## src/rtl/tracker_arbiter.sv

```systemverilog
// tracker_arbiter
//   Measures high intervals on N_CH tracked signals against a free-running
//   timestamp. Each completed interval becomes a record {channel, start, end,
//   in_range} held in a one-deep per-channel pending slot. A round-robin
//   arbiter moves pending records into a single valid/ready output register.
//
// Optional feature macro: TRACKER_ARB_RANGE_CHECK_EN
//   defined   : range_lo/range_hi ports exist; out_in_range reports whether
//               (end - start) mod 2^TS_W lies in [range_lo, range_hi], using
//               the bounds present when the record enters its pending slot.
//   undefined : no range ports; every record carries out_in_range = 1.
//
// Ports:
//   clk           rising-edge clock for all state
//   rst           asynchronous active-high reset
//   sig_in        [N_CH]   tracked signals, synchronous to clk
//   range_lo/hi   [TS_W]   inclusive duration bounds (macro only)
//   out_ready     consumer accepts the current record
//   out_valid     record on out_* is valid
//   out_ch        [$clog2(N_CH)] channel of the record
//   out_start     [TS_W]   timestamp of the rising edge
//   out_end       [TS_W]   timestamp of the falling edge
//   out_in_range  duration within bounds
//   timestamp     [TS_W]   free-running cycle counter
//   overflow      [N_CH]   sticky per-channel dropped-record flag
module tracker_arbiter #(
  parameter int N_CH = 4,
  parameter int TS_W = 32
) (
  input  logic                      clk,
  input  logic                      rst,
  input  logic [N_CH-1:0]           sig_in,
`ifdef TRACKER_ARB_RANGE_CHECK_EN
  input  logic [TS_W-1:0]           range_lo,
  input  logic [TS_W-1:0]           range_hi,
`endif
  input  logic                      out_ready,
  output logic                      out_valid,
  output logic [$clog2(N_CH)-1:0]   out_ch,
  output logic [TS_W-1:0]           out_start,
  output logic [TS_W-1:0]           out_end,
  output logic                      out_in_range,
  output logic [TS_W-1:0]           timestamp,
  output logic [N_CH-1:0]           overflow
);

  localparam int CH_W = $clog2(N_CH);
  localparam logic [CH_W:0]   N_CH_X  = (CH_W+1)'(N_CH);
  localparam logic [CH_W-1:0] LAST_CH = CH_W'(N_CH - 1);

  typedef enum logic {IDLE, HIGH} ch_state_t;

  logic [TS_W-1:0] ts_reg;

  // Per-channel pending slots, gathered for the arbiter and output mux.
  logic [N_CH-1:0] pend_valid;
  logic [TS_W-1:0] pend_start [N_CH];
  logic [TS_W-1:0] pend_end   [N_CH];
  logic [N_CH-1:0] pend_in_range;
  logic [N_CH-1:0] gnt_vec;

  logic [CH_W-1:0] rr_reg;
  logic [CH_W-1:0] gnt_idx;
  logic [CH_W:0]   cand;
  logic            gnt_any;
  logic            gnt_fire;

  logic            out_valid_reg;
  logic [CH_W-1:0] out_ch_reg;
  logic [TS_W-1:0] out_start_reg;
  logic [TS_W-1:0] out_end_reg;
  logic            out_in_range_reg;

  always_ff @(posedge clk or posedge rst) begin
    if (rst) ts_reg <= '0;
    else     ts_reg <= ts_reg + TS_W'(1);
  end

  genvar gi;
  generate
    for (gi = 0; gi < N_CH; gi++) begin : g_ch
      ch_state_t       state_reg, state_next;
      logic            sample_reg, prev_reg;
      logic [TS_W-1:0] start_reg, start_next;
      logic            done;
      logic            rec_in_range;
      logic            slot_valid_reg;
      logic [TS_W-1:0] slot_start_reg, slot_end_reg;
      logic            slot_in_range_reg;
      logic            ovf_reg;

`ifdef TRACKER_ARB_RANGE_CHECK_EN
      logic [TS_W-1:0] duration;
      // Modular subtraction gives the right length for intervals that
      // straddle a timestamp wrap.
      assign duration     = ts_reg - start_reg;
      assign rec_in_range = (duration >= range_lo) && (duration <= range_hi);
`else
      assign rec_in_range = 1'b1;
`endif

      // Interval FSM works on the registered sample and the sample before it.
      always_comb begin
        state_next = state_reg;
        start_next = start_reg;
        done       = 1'b0;
        case (state_reg)
          IDLE: if (sample_reg && !prev_reg) begin
            state_next = HIGH;
            start_next = ts_reg;
          end
          HIGH: if (!sample_reg && prev_reg) begin
            state_next = IDLE;
            done       = 1'b1;
          end
        endcase
      end

      always_ff @(posedge clk or posedge rst) begin
        if (rst) begin
          state_reg         <= IDLE;
          start_reg         <= '0;
          sample_reg        <= 1'b0;
          prev_reg          <= 1'b0;
          slot_valid_reg    <= 1'b0;
          slot_start_reg    <= '0;
          slot_end_reg      <= '0;
          slot_in_range_reg <= 1'b0;
          ovf_reg           <= 1'b0;
        end else begin
          state_reg  <= state_next;
          start_reg  <= start_next;
          sample_reg <= sig_in[gi];
          prev_reg   <= sample_reg;
          if (gnt_vec[gi]) slot_valid_reg <= 1'b0;
          // A slot being granted this cycle is free for the new record.
          if (done) begin
            if (slot_valid_reg && !gnt_vec[gi]) begin
              ovf_reg <= 1'b1;
            end else begin
              slot_valid_reg    <= 1'b1;
              slot_start_reg    <= start_reg;
              slot_end_reg      <= ts_reg;
              slot_in_range_reg <= rec_in_range;
            end
          end
        end
      end

      assign pend_valid[gi]    = slot_valid_reg;
      assign pend_start[gi]    = slot_start_reg;
      assign pend_end[gi]      = slot_end_reg;
      assign pend_in_range[gi] = slot_in_range_reg;
      assign overflow[gi]      = ovf_reg;
    end
  endgenerate

  // Round-robin search starting at rr_reg. Scanning offsets from the far end
  // down lets the nearest pending channel overwrite any farther one.
  always_comb begin
    gnt_any = 1'b0;
    gnt_idx = '0;
    cand    = '0;
    for (int k = N_CH - 1; k >= 0; k--) begin
      cand = {1'b0, rr_reg} + (CH_W+1)'(k);
      if (cand >= N_CH_X) cand = cand - N_CH_X;
      if (pend_valid[cand[CH_W-1:0]]) begin
        gnt_any = 1'b1;
        gnt_idx = cand[CH_W-1:0];
      end
    end
  end

  // Output register may reload when empty or when being drained this cycle.
  assign gnt_fire = gnt_any && (!out_valid_reg || out_ready);

  always_comb begin
    gnt_vec = '0;
    if (gnt_fire) gnt_vec[gnt_idx] = 1'b1;
  end

  always_ff @(posedge clk or posedge rst) begin
    if (rst) begin
      out_valid_reg    <= 1'b0;
      out_ch_reg       <= '0;
      out_start_reg    <= '0;
      out_end_reg      <= '0;
      out_in_range_reg <= 1'b0;
      rr_reg           <= '0;
    end else if (gnt_fire) begin
      out_valid_reg    <= 1'b1;
      out_ch_reg       <= gnt_idx;
      out_start_reg    <= pend_start[gnt_idx];
      out_end_reg      <= pend_end[gnt_idx];
      out_in_range_reg <= pend_in_range[gnt_idx];
      rr_reg           <= (gnt_idx == LAST_CH) ? '0 : gnt_idx + CH_W'(1);
    end else if (out_ready) begin
      out_valid_reg    <= 1'b0;
    end
  end

  assign timestamp    = ts_reg;
  assign out_valid    = out_valid_reg;
  assign out_ch       = out_ch_reg;
  assign out_start    = out_start_reg;
  assign out_end      = out_end_reg;
  assign out_in_range = out_in_range_reg;

endmodule
```

## config.mk

```make
export PLATFORM = asap7
export DESIGN_NAME = tracker_arbiter
export DESIGN_NICKNAME = d
export VERILOG_FILES = /design/src/rtl/tracker_arbiter.sv
export SDC_FILE = /design/constraint.sdc
export NUM_CORES = 1
export LEC_CHECK = 0
export BUFFER_PORTS_ARGS = -buffer_cell BUFx4_ASAP7_75t_R
export CAP_MARGIN = 20
export CELL_PAD_IN_SITES_DETAIL_PLACEMENT = 0
export CELL_PAD_IN_SITES_GLOBAL_PLACEMENT = 2
export CORE_ASPECT_RATIO = 1.25
export CORE_MARGIN = 0.5
export CORE_UTILIZATION = 48
export CORNER = BC
export DETAILED_ROUTE_END_ITERATION = 16
export GPL_ROUTABILITY_DRIVEN = 0
export HOLD_SLACK_MARGIN = 2.0
export PLACE_DENSITY_LB_ADDON = 0.1
export SYNTH_ARGS = -nofsm -noshare
export SYNTH_HDL_FRONTEND = slang
export SYNTH_SLANG_ARGS = --single-unit
```

## constraint.sdc

```tcl
# times in ps, capacitances in fF
create_clock -name clk -period 2320 [get_ports clk]
set_input_delay 464 -clock clk [delete_from_list [all_inputs] [get_ports clk]]
set_output_delay 464 -clock clk [all_outputs]
set_load 2 [all_outputs]
```

==> impl_results.md, run 1 <==
* Fmax at 1.18 GHz
* Slack of the critical path at 1475 ps
* Multi-input gate area at 136 sq um
* Mean Syn Cell Area at 0.170 sq um
* Reg2Reg Setup Slack at 1770 ps
* Filler cells at 3610
* Hold_ws at 34.0 ps
* Largest net degree at the start of global routing at 133
* Final Hold Fails at 0
* CP Capture Type: flop
* HP Class: flop to flop
* CP max FO at 68
* Post-CTS Resized at 0
* Leak at 174 nW
* Yosys reg bits at 510
* Ys async rst share at 100%
* Worst setup path class: primary input to flop
* Hold buffers post-CTS at 0
* Clock skew at 10.5 ps
* Die Ht at 31.1 um
* Nets at 2540
* Root Buffer Master: BUFx8
* Postcts setup bufs at 0
* HPWL after detailed placement at 4.87 mm
* Register area share after synthesis at 55.5%
* N_diodes at 0
* Main flop type after synthesis: DFFASRHQNx1
* Vias per std cell at 7.95
* CP peak stage delay at 118 ps
* Setup Viol. Count Final at 0
* Vias in the first global route at 19600
* Core area at 720 sq um
* Pwr per Cell Area at 3930 nW/um^2
* Buf+Inv Stages, Crit Path at 2
* R2r endpoint: g_ch[3].slot_end_reg[17]
* Synth Cell Area at 349 sq um
* TritonRoute pass-1 iters at 4
* Most frequent cell after synthesis: DFFASRHQNx1
* Synth top cells by count: DFFASRHQNx1 (510), AOI21x1 (290), NAND2x1 (240), AND3x1 (196), OA21x2 (195)
* DRC viols at 0
* Hold Path End: g_ch[3].slot_start_reg[16]
* Die Span X at 25.1 um
* R2R Path Start: g_ch[0].slot_valid_reg
* Min-delay src: g_ch[3].start_reg[16]
* RSZ-0062 raised after global routing: no
* Cell count after synthesis at 2051
* Fin crit share at 36.4%
* Worst ir drop on vdd at 2.18 mV
* Total number of vias at 22000
* Initial Util at 48.4%
* Post-synth cell types at 32
* Global route overflow at 0
* Drt initial violations at 503
* Final cell count without fillers at 2772
* Slew HR at 19.1%
* Yosys warns at 1
* I/O Buffers at 110
* Final setup TNS at 0 ps
* Total power at 1.53 mW
* CP max stage cell: OA31x2
* Worst-skew pair later-pin latency at 79 ps
* Cells along the critical path: BUFx4 > NOR2x1 > OR2x2 > OA31x2 > NOR2x2 > BUFx3 > AOI21x1
* Drt wl/cell at 2.89 um
* Xor/xnor cell area share of the yosys netlist at 0.933%
* WL final at 8.02 mm
* CTS Buffer Depth at 3
* Adder-Cell Fraction of Synth Area at 0.151%
* Main combinational cell family by area after synthesis: compound AO/OA/AOI/OAI gates
* FF+latch area at 193 sq um
* Worst-path clk slew at 15 ps
* Critical Path RT at 2375 ps
* TritonCTS Buffers at 26
* Post-synth top area cell: DFFASRHQNx1
* Simple-Gate Fraction of Synth Area at 13.1%
* Cell count of the worst hold path at 1
* IO Pins at 111
* CP arrival at 899 ps
* Critical path origin: out_ready
* Startpoint Class: primary input
* Share of cells above drive strength 1 at 22.9%
* Cell family with most CP delay: simple AND/OR/NAND/NOR gates
* Final Max Tran Viols at 0
* Gr usage total at 12.3%
* Area share of the largest cell type after synthesis at 55.5%
* Row Count at 111
* Worst Reg-to-Reg Cells at 7
* Slew @ Worst Pin at 259 ps
* Routed Antenna Nets at 0
* Setup WS pre-CTS at 1409 ps
* Compound-Gate Fraction of Synth Area at 24.7%
* Status: finished clean
* Number of max-cap violations at 0
* Min Tclk post-route at 845 ps
* # clock sinks at 510
* Full die area at 781 sq um
* Global-route wire length before repair at 12.0 mm
* CTS tree: built
* Area contributors post-synth: DFFASRHQNx1 (55%), AOI21x1 (9.7%), NAND2x1 (6.0%), OA21x2 (5.7%), AND3x1 (4.9%)
* Cells after DPL at 2726
* Area Overhead vs Synth at 11.8%
* CTS H-Tree Depth at 1
[kinds of logic (layout without fill, tap and decap cells)]
group,after synthesis,in the layout
xor+xnor,20,20
simple gates,520,520
fa+ha+maj,4,4
buf+inv,319,309
compound gates,677,677
flops,510,510
other cells,1,510
[metrics by stage]
| stage | instance area [sq um] | util, % |
|---|---|---|
| global placement | 378 | 52.4 |
| CTS | 389 | 54.1 |
| finish | 390 | 54.1 |
| global route | 390 | 54.1 |
| detailed placement | 378 | 52.4 |
| floorplan | 371 | - |
[cells in the final DEF (no fill, tap or decap), drive strengths merged]
cell type	count
AND2	44
AND3	196
AND4	1
AO21	7
AO211	1
AO221	1
AO222	16
AO31	52
AOI21	290
AOI211	1
AOI221	1
BUF	180
DFFASRHQN	510
INV	129
MAJ	4
NAND2	240
NOR2	6
OA21	195
OA22	49
OA31	1
OAI21	14
OAI22	49
OR2	6
OR3	18
OR4	7
OR5	2
TIEHI	510
XNOR2	19
XOR2	1
[power breakdown]
part,total (mW),leakage [nW],switching [mW],internal (mW)
Clock,0.256,11.5,0.115,0.141
Sequential,0.604,61.2,0.0991,0.505
Combinational,0.670,101,0.372,0.298
[worst max path at each step]
stage | end | cells past startpoint
after CTS | g_ch[3].slot_end_reg[20] | 7
final | g_ch[3].slot_end_reg[17] | 7
after detailed placement | g_ch[3].slot_end_reg[20] | 7
after global placement | g_ch[3].slot_end_reg[20] | 7
after global routing | g_ch[3].slot_end_reg[28] | 7
after floorplan | g_ch[0].ovf_reg | 1
[metal layers]
layer	vias to the layer above	track usage, %	routed length [um]
M6	0	0	0
M5	0	1.28	96
M4	96	1.67	647
M1	7420	-	-
M7	-	0	0
M3	1255	27.7	4360
M2	13300	28.8	2920
[final cells by class]
type                            count  area share (%)
Inverter                          126            1.42
Tie cell                          510            5.73
Clock buffer                       42            2.94
Sequential cell                   510            49.6
Tap cell                          222            1.66
Clock inverter                      3          0.0599
Timing Repair Buffer              138            3.64
Multi-Input combinational cell   1221            34.9
[worst reg2reg max path, delay by kind of cell (launching register included)]
| family | cells | stage delay [ps] |
|---|---|---|
| compound gates | 3 | 228 |
| simple gates | 2 | 155 |
| buf+inv | 2 | 89 |
| flops | 1 | 55 |
(Power assumes the default switching activity.)
==> run 2, diff against run 1 <==
--- a/config.mk
+++ b/config.mk
@@ -11,7 +11,7 @@
 export CELL_PAD_IN_SITES_GLOBAL_PLACEMENT = 2
 export CORE_ASPECT_RATIO = 1.25
 export CORE_MARGIN = 0.5
-export CORE_UTILIZATION = 48
+export CORE_UTILIZATION = 41
 export CORNER = BC
 export DETAILED_ROUTE_END_ITERATION = 16
 export GPL_ROUTABILITY_DRIVEN = 0
==> constraint.sdc (replaced) <==
# times in ps, capacitances in fF
create_clock -name clk -period 728 [get_ports clk]
set_input_delay 145.6 -clock clk [delete_from_list [all_inputs] [get_ports clk]]
set_output_delay 145.6 -clock clk [all_outputs]
set_load 2 [all_outputs]
==> run 2 against run 1 <==
Against the previous run: largest power group unchanged; hold slack better by 1.4 ps; core utilization shrank 7.7 points; first-iteration DRC count shrank 5.8%.
==> impl_results.md, run 2 (synthesized netlist as in run 1, its figures left out) <==
* Die Span X at 27.1 um (+7.9%)
* Min-delay src: g_ch[3].start_reg[18]
* Largest net degree at the start of global routing at 111 (-17%)
* Clk network pwr share at 15.7% (-1.0 points)
* Core area at 843 sq um (+17%)
* Initial Util at 41.3% (-7.1 points)
* Final Hold Fails at 0 (unchanged)
* Hold Path End: g_ch[3].slot_start_reg[18]
* Slew @ Worst Pin at 274 ps (+15.2 ps)
* Cell count of the worst hold path at 1 (unchanged)
* Global route overflow at 0 (unchanged)
* M4 WL post-DR at 557 um (-14%)
* WL M2 at 3.33 mm (+14%)
* Row Count at 120 (+8.1%)
* Cell family with most CP delay: simple AND/OR/NAND/NOR gates
* CP max FO at 85 (+25%)
* CTS Buffer Depth at 3 (unchanged)
* Die Ht at 33.6 um (+7.9%)
* M2 Use GR at 27.1% (-1.7 points)
* Leak at 173 nW (-0.21%)
* Final Cell Area at 392 sq um (+0.48%)
* M3 Wirelength at 4.51 mm (+3.5%)
* Worst setup path class: flop to flop
* Filler cells at 4197 (+16%)
* Min Tclk post-route at 421 ps
* CP arrival at 486 ps (-413 ps)
* CTS tree: built
* Utilization after layout at 46.4% (-7.7 points)
* Pwr per Cell Area at 12400 nW/um^2 (+220%)
* Total number of vias at 22200 (+0.85%)
* Slack of the critical path at 307 ps (-1169 ps)
* Full die area at 910 sq um (+16%)
* Routed Antenna Nets at 0 (unchanged)
* HP Class: flop to flop
* CP peak stage delay at 79 ps (-39 ps)
* Post-DP Area at 381 sq um (+0.76%)
* Vias in the first global route at 20100 (+2.2%)
* Critical Path RT at 793 ps (-1582 ps)
* Sw frac at 38.9% (+0.59 points)
* Drt wl/cell at 3.00 um (+3.5%)
* Reg2Reg Setup Slack at 307 ps (-1464 ps)
* R2R Path Start: g_ch[0].slot_valid_reg
* I/O Buffers at 110 (unchanged)
* TritonCTS Buffers at 27 (+3.8%)
* Cells along the critical path: INVx1 > AND3x1 > AOI221x1 > BUFx6f > AO31x2 > NAND2x2 > BUFx6f > AOI21x1
* RSZ-0062 raised after global routing: no
* Final setup TNS at 0 ps (unchanged)
* IO Pins at 111 (unchanged)
* CTS H-Tree Depth at 1 (unchanged)
* Commonest non-fill, non-tap cells in the layout: DFFASRHQNx1 (510), TIEHIx1 (510), AOI21x1 (290)
* Share of cells above drive strength 1 at 23.1% (+0.19 points)
* Fmax at 2.37 GHz
* Final Max Tran Viols at 0 (unchanged)
* N_diodes at 0 (unchanged)
* R2r endpoint: g_ch[1].slot_start_reg[11]
* Fin crit share at 57.9%
* CP dominant cell by count: BUFx6f
* Switching pwr at 1.89 mW (+220%)
* Slew HR at 14.3% (-4.7 points)
* Worst-skew pair later-pin latency at 79 ps (about the same)
* Grt peak-use layer: M2
* Postcts setup bufs at 0 (unchanged)
* Routing usage on M3 at 24.7% (-3.0 points)
* Setup Viol. Count Final at 0 (unchanged)
* # clock sinks at 510 (unchanged)
* Nets at 2543 (+0.12%)
* Startpoint Class: flop
* DRC viols at 0 (unchanged)
* Clock skew at 9.64 ps (-0.865 ps)
* CP Capture Type: flop
* Routing usage on M4 at 1.54% (-0.13 points)
* Area Overhead vs Synth at 12.3%
* Drt initial violations at 474 (-5.8%)
* Gr usage total at 11.3% (-0.97 points)
* WL final at 8.56 mm (+6.7%)
* Seq pwr share at 39.8% (+0.3 points)
* Combinational Power Share at 44.5% (+0.7 points)
* Hold buffers post-CTS at 0 (unchanged)
* Total power at 4.85 mW (+220%)
* Post-CTS Resized at 0 (unchanged)
* Worst Reg-to-Reg Cells at 8 (+1)
* CP max stage cell: NAND2x2
* TritonRoute pass-1 iters at 4 (unchanged)
* Status: finished clean
* HPWL after detailed placement at 5.10 mm (+4.6%)
* Setup WS pre-CTS at 248 ps (-1161 ps)
* Global-route wire length before repair at 12.7 mm (+5.7%)
* Cell-internal power at 2.96 mW (+210%)
* Worst-path clk slew at 14 ps (about the same)
* Worst ir drop on vdd at 7.58 mV (+250%)
* Root Buffer Master: BUFx8
* Buf+Inv Stages, Crit Path at 3 (+1)
* Number of max-cap violations at 0 (unchanged)
* Vias per std cell at 7.78 (-2.1%)
run 2: cell count changes in the layout (fill, tap and decap cells not counted), moves of 2 or more:
cell	previous run	this run
BUFx12	12	2
BUFx6f	5	11
BUFx3	22	18
BUFx2	1	4
BUFx8	5	8
INVx4	1	4
INVx3	3	5
run 2: worst register-to-register path, stage delays in order, from the launching register on:
cell	delay, ps
DFFASRHQNx1	55
INVx1	17
AND3x1	30
AOI221x1	17
BUFx6f	34
AO31x2	73
NAND2x2	89
BUFx6f	59
AOI21x1	38
run 2: final cells by class:
class | count | area [sq um] | share of cell area (%)
sequential | 510 | 193 | 49.4
multi-input combinational | 1221 | 136 | 34.8
tie | 510 | 22.3 | 5.70
timing repair buffer | 140 | 14.7 | 3.76
clock buffer | 38 | 9.86 | 2.52
tap | 301 | 8.78 | 2.24
inverter | 126 | 5.58 | 1.43
clock inverter | 10 | 0.816 | 0.209
run 2: how the worst max path moves through the flow:
stage | to | slack, ps | cells after the start | from
2_1_floorplan | g_ch[0].ovf_reg | 94 | 1 | rst
3_3_place_gp | g_ch[3].slot_end_reg[20] | 254 | 7 | out_ready
3_5_place_dp | g_ch[3].slot_end_reg[29] | 248 | 7 | out_ready
4_1_cts | g_ch[1].slot_start_reg[13] | 320 | 8 | g_ch[0].slot_valid_reg
5_1_grt | g_ch[1].slot_start_reg[11] | 293 | 8 | g_ch[0].slot_valid_reg
6_report | g_ch[1].slot_start_reg[11] | 307 | 8 | g_ch[0].slot_valid_reg
run 2: metal layers:
layer	up-vias	share of wire, %
M7	-	0
M4	137	6.5
M6	0	0
M2	13600	39
M5	0	1.9
M3	1069	53
M1	7427	-
run 2: power groups by stage:
stage	Sequential (mW)	Clock [mW]	Combinational (mW)
after floorplan	1.95	0	1.76
after global placement	1.95	0	2.12
after detailed placement	1.96	0	2.14
after CTS	1.93	0.774	2.15
after global routing	1.95	0.800	2.25
final	1.93	0.762	2.16
run 2: through the flow:
stage          cells  hold WS [ps]
3_3_place_gp    2807          37.0
6_report        2856          35.4
3_5_place_dp    2807          37.7
2_1_floorplan   2560          28.8
4_1_cts         2855          36.2
5_1_grt         2856          36.7
==> run 3, diff against run 2 <==
--- a/config.mk
+++ b/config.mk
@@ -11,7 +11,7 @@
 export CELL_PAD_IN_SITES_GLOBAL_PLACEMENT = 2
 export CORE_ASPECT_RATIO = 1.25
 export CORE_MARGIN = 0.5
-export CORE_UTILIZATION = 41
+export CORE_UTILIZATION = 45
 export CORNER = BC
 export DETAILED_ROUTE_END_ITERATION = 16
 export GPL_ROUTABILITY_DRIVEN = 0
==> constraint.sdc (replaced) <==
# times in ps, capacitances in fF
create_clock -name clk -period 420 [get_ports clk]
set_input_delay 84 -clock clk [delete_from_list [all_inputs] [get_ports clk]]
set_output_delay 84 -clock clk [all_outputs]
set_load 2 [all_outputs]
==> run 3 against run 2 <==
Against the previous run: total power increased by 74%; global-route usage increased by 0.94 points; maximum frequency increased by 21%; largest power group unchanged; first-iteration DRC count increased by 0.63%; hold slack got worse by 25 ps; critical path depth decreased by 1; clock skew decreased by 1.3 ps; combinational power increased by 73%; routed wire length decreased by 0.57%; setup slack got worse by 230 ps.
==> impl_results.md, run 3 (synthesized netlist as in run 1, its figures left out) <==
* Status: finished clean
* Share of cells above drive strength 1 at 23.7% (+0.63 points)
* HPWL after detailed placement at 5.19 mm (+1.9%)
* Vias in the first global route at 20200 (+0.57%)
* CP Capture Type: flop
* N_diodes at 0 (unchanged)
* Drt wl/cell at 3.03 um (+1.2%)
* Clock skew at 8.35 ps (-1.28 ps)
* IO Pins at 111 (unchanged)
* R2R Path Start: g_ch[1].slot_valid_reg
* Number of max-cap violations at 0 (unchanged)
* Seq pwr share at 39.6% (-0.2 points)
* Hold buffers post-CTS at 0 (unchanged)
* R2r endpoint: g_ch[2].slot_end_reg[6]
* CTS H-Tree Depth at 1 (unchanged)
* Postcts setup bufs at 0 (unchanged)
* RSZ-0062 raised after global routing: no
* Cell count of the worst hold path at 1 (unchanged)
* Drt initial violations at 477 (+0.63%)
* Clk network pwr share at 16.2% (+0.5 points)
* Pwr per Cell Area at 21500 nW/um^2 (+74%)
* Root Buffer Master: BUFx8
* HP Class: primary input to flop
* Slew @ Worst Pin at 212 ps (-61.7 ps)
* Final Max Tran Viols at 0 (unchanged)
* Slew HR at 33.6% (+19 points)
* CP arrival at 406 ps (-81 ps)
* Vias per std cell at 7.96 (+2.2%)
* Die Ht at 32.1 um (-4.4%)
* WL final at 8.51 mm (-0.57%)
* Global-route wire length before repair at 12.6 mm (-0.34%)
* Worst ir drop on vdd at 13.1 mV (+72%)
* Full die area at 832 sq um (-8.6%)
* Fin crit share at 82.6% (+25 points)
* Worst setup path class: flop to flop
* Fmax at 2.88 GHz (+21%)
* Area Overhead vs Synth at 12.5%
* WL M2 at 3.20 mm (-4.0%)
* Switching pwr at 3.31 mW (+76%)
* Core area at 771 sq um (-8.5%)
* Startpoint Class: flop
* Worst-path clk slew at 15 ps (about the same)
* Worst-skew pair later-pin latency at 77 ps (-2 ps)
* Gr usage total at 12.2% (+0.94 points)
* Total power at 8.45 mW (+74%)
* Critical Path RT at 478 ps (-315 ps)
* Top routing layer in use: M5
* TritonRoute pass-1 iters at 4 (unchanged)
* TritonCTS Buffers at 26 (-3.7%)
* Cell-internal power at 5.14 mW (+73%)
* Hold Path End: g_ch[3].sample_reg
* M4 WL post-DR at 597 um (+7.2%)
* M3 Wirelength at 4.60 mm (+2.1%)
* Die Span X at 25.9 um (-4.4%)
* Post-CTS Resized at 0 (unchanged)
* CTS Buffer Depth at 3 (unchanged)
* Total number of vias at 22300 (+0.45%)
* CP max FO at 51 (-40%)
* # clock sinks at 510 (unchanged)
* Global route overflow at 0 (unchanged)
* Routed Antenna Nets at 0 (unchanged)
* Reg2Reg Setup Slack at 73 ps (-234 ps)
* CTS tree: built
* Nets at 2563 (+0.79%)
* Setup Viol. Count Final at 0 (unchanged)
* Commonest non-fill, non-tap cells in the layout: DFFASRHQNx1 (510), TIEHIx1 (510), AOI21x1 (290)
* Final setup TNS at 0 ps (unchanged)
* Final Hold Fails at 0 (unchanged)
* DRC viols at 0 (unchanged)
* I/O Buffers at 110 (unchanged)
* Row Count at 115 (-4.2%)
* Initial Util at 45.2% (+3.9 points)
* Leak at 176 nW (+1.8%)
* Min-delay src: sig_in[3]
* Largest net degree at the start of global routing at 81 (-27%)
* Min Tclk post-route at 347 ps (-74.3 ps)
* Combinational Power Share at 44.2% (-0.3 points)
* Worst Reg-to-Reg Cells at 7 (-1)
* Sw frac at 39.2% (+0.28 points)
## run 3: worst max path at each step
stage                                 startpoint                        to  slack, ps
after floorplan                              rst           g_ch[0].ovf_reg         14
after global placement    g_ch[1].slot_valid_reg  g_ch[2].slot_end_reg[28]        108
after detailed placement  g_ch[1].slot_valid_reg  g_ch[2].slot_end_reg[20]        107
after CTS                 g_ch[1].slot_valid_reg  g_ch[2].slot_end_reg[24]        100
after global routing                   rr_reg[1]  g_ch[2].slot_end_reg[19]         84
final                     g_ch[1].slot_valid_reg   g_ch[2].slot_end_reg[6]         73
## run 3: stage by stage
| stage | cells | instance area [sq um] | worst slack [ps] | utilization [%] | hold slack (ps) |
|---|---|---|---|---|---|
| after CTS | 2806 | 392 | 99.8 | 50.8 | 4.81 |
| final | 2806 | 392 | 72.9 | 50.8 | 10.6 |
| after floorplan | 2560 | 371 | 13.7 | - | 28.8 |
| after detailed placement | 2758 | 381 | 107 | 49.4 | 37.6 |
| after global routing | 2806 | 392 | 83.9 | 50.8 | 4.25 |
| after global placement | 2758 | 381 | 108 | 49.4 | 36.8 |
## run 3: metal layers
| layer | vias to the layer above | global-route usage (%) |
|---|---|---|
| M7 | - | 0 |
| M6 | 0 | 0 |
| M5 | 0 | 1.32 |
| M4 | 119 | 1.54 |
| M3 | 1175 | 27.4 |
| M2 | 13600 | 29.3 |
| M1 | 7467 | - |
## run 3: area by class of cell
class	count	area (sq um)
clock buffer	39	10.4
clock inverter	9	0.816
fill	3897	379
inverter	126	5.66
multi-input combinational	1221	136
sequential	510	193
tap	230	6.71
tie	510	22.3
timing repair buffer	161	16.7
## run 3: worst max-delay path, stage by stage (launching register included)
cell and delay, ps:
DFFASRHQNx1 53, AND2x2 22, AO21x1 18, AO221x2 53
AO31x2 43, BUFx3 42, AND3x1 36, AOI21x1 10
## run 3: power by group through the flow
stage               Combinational (mW)  Sequential, mW  Clock [mW]
floorplan                         3.05            3.35           0
global placement                  3.70            3.38           0
detailed placement                3.73            3.39           0
CTS                               3.73            3.35        1.38
global route                      3.89            3.38        1.43
finish                            3.73            3.34        1.37
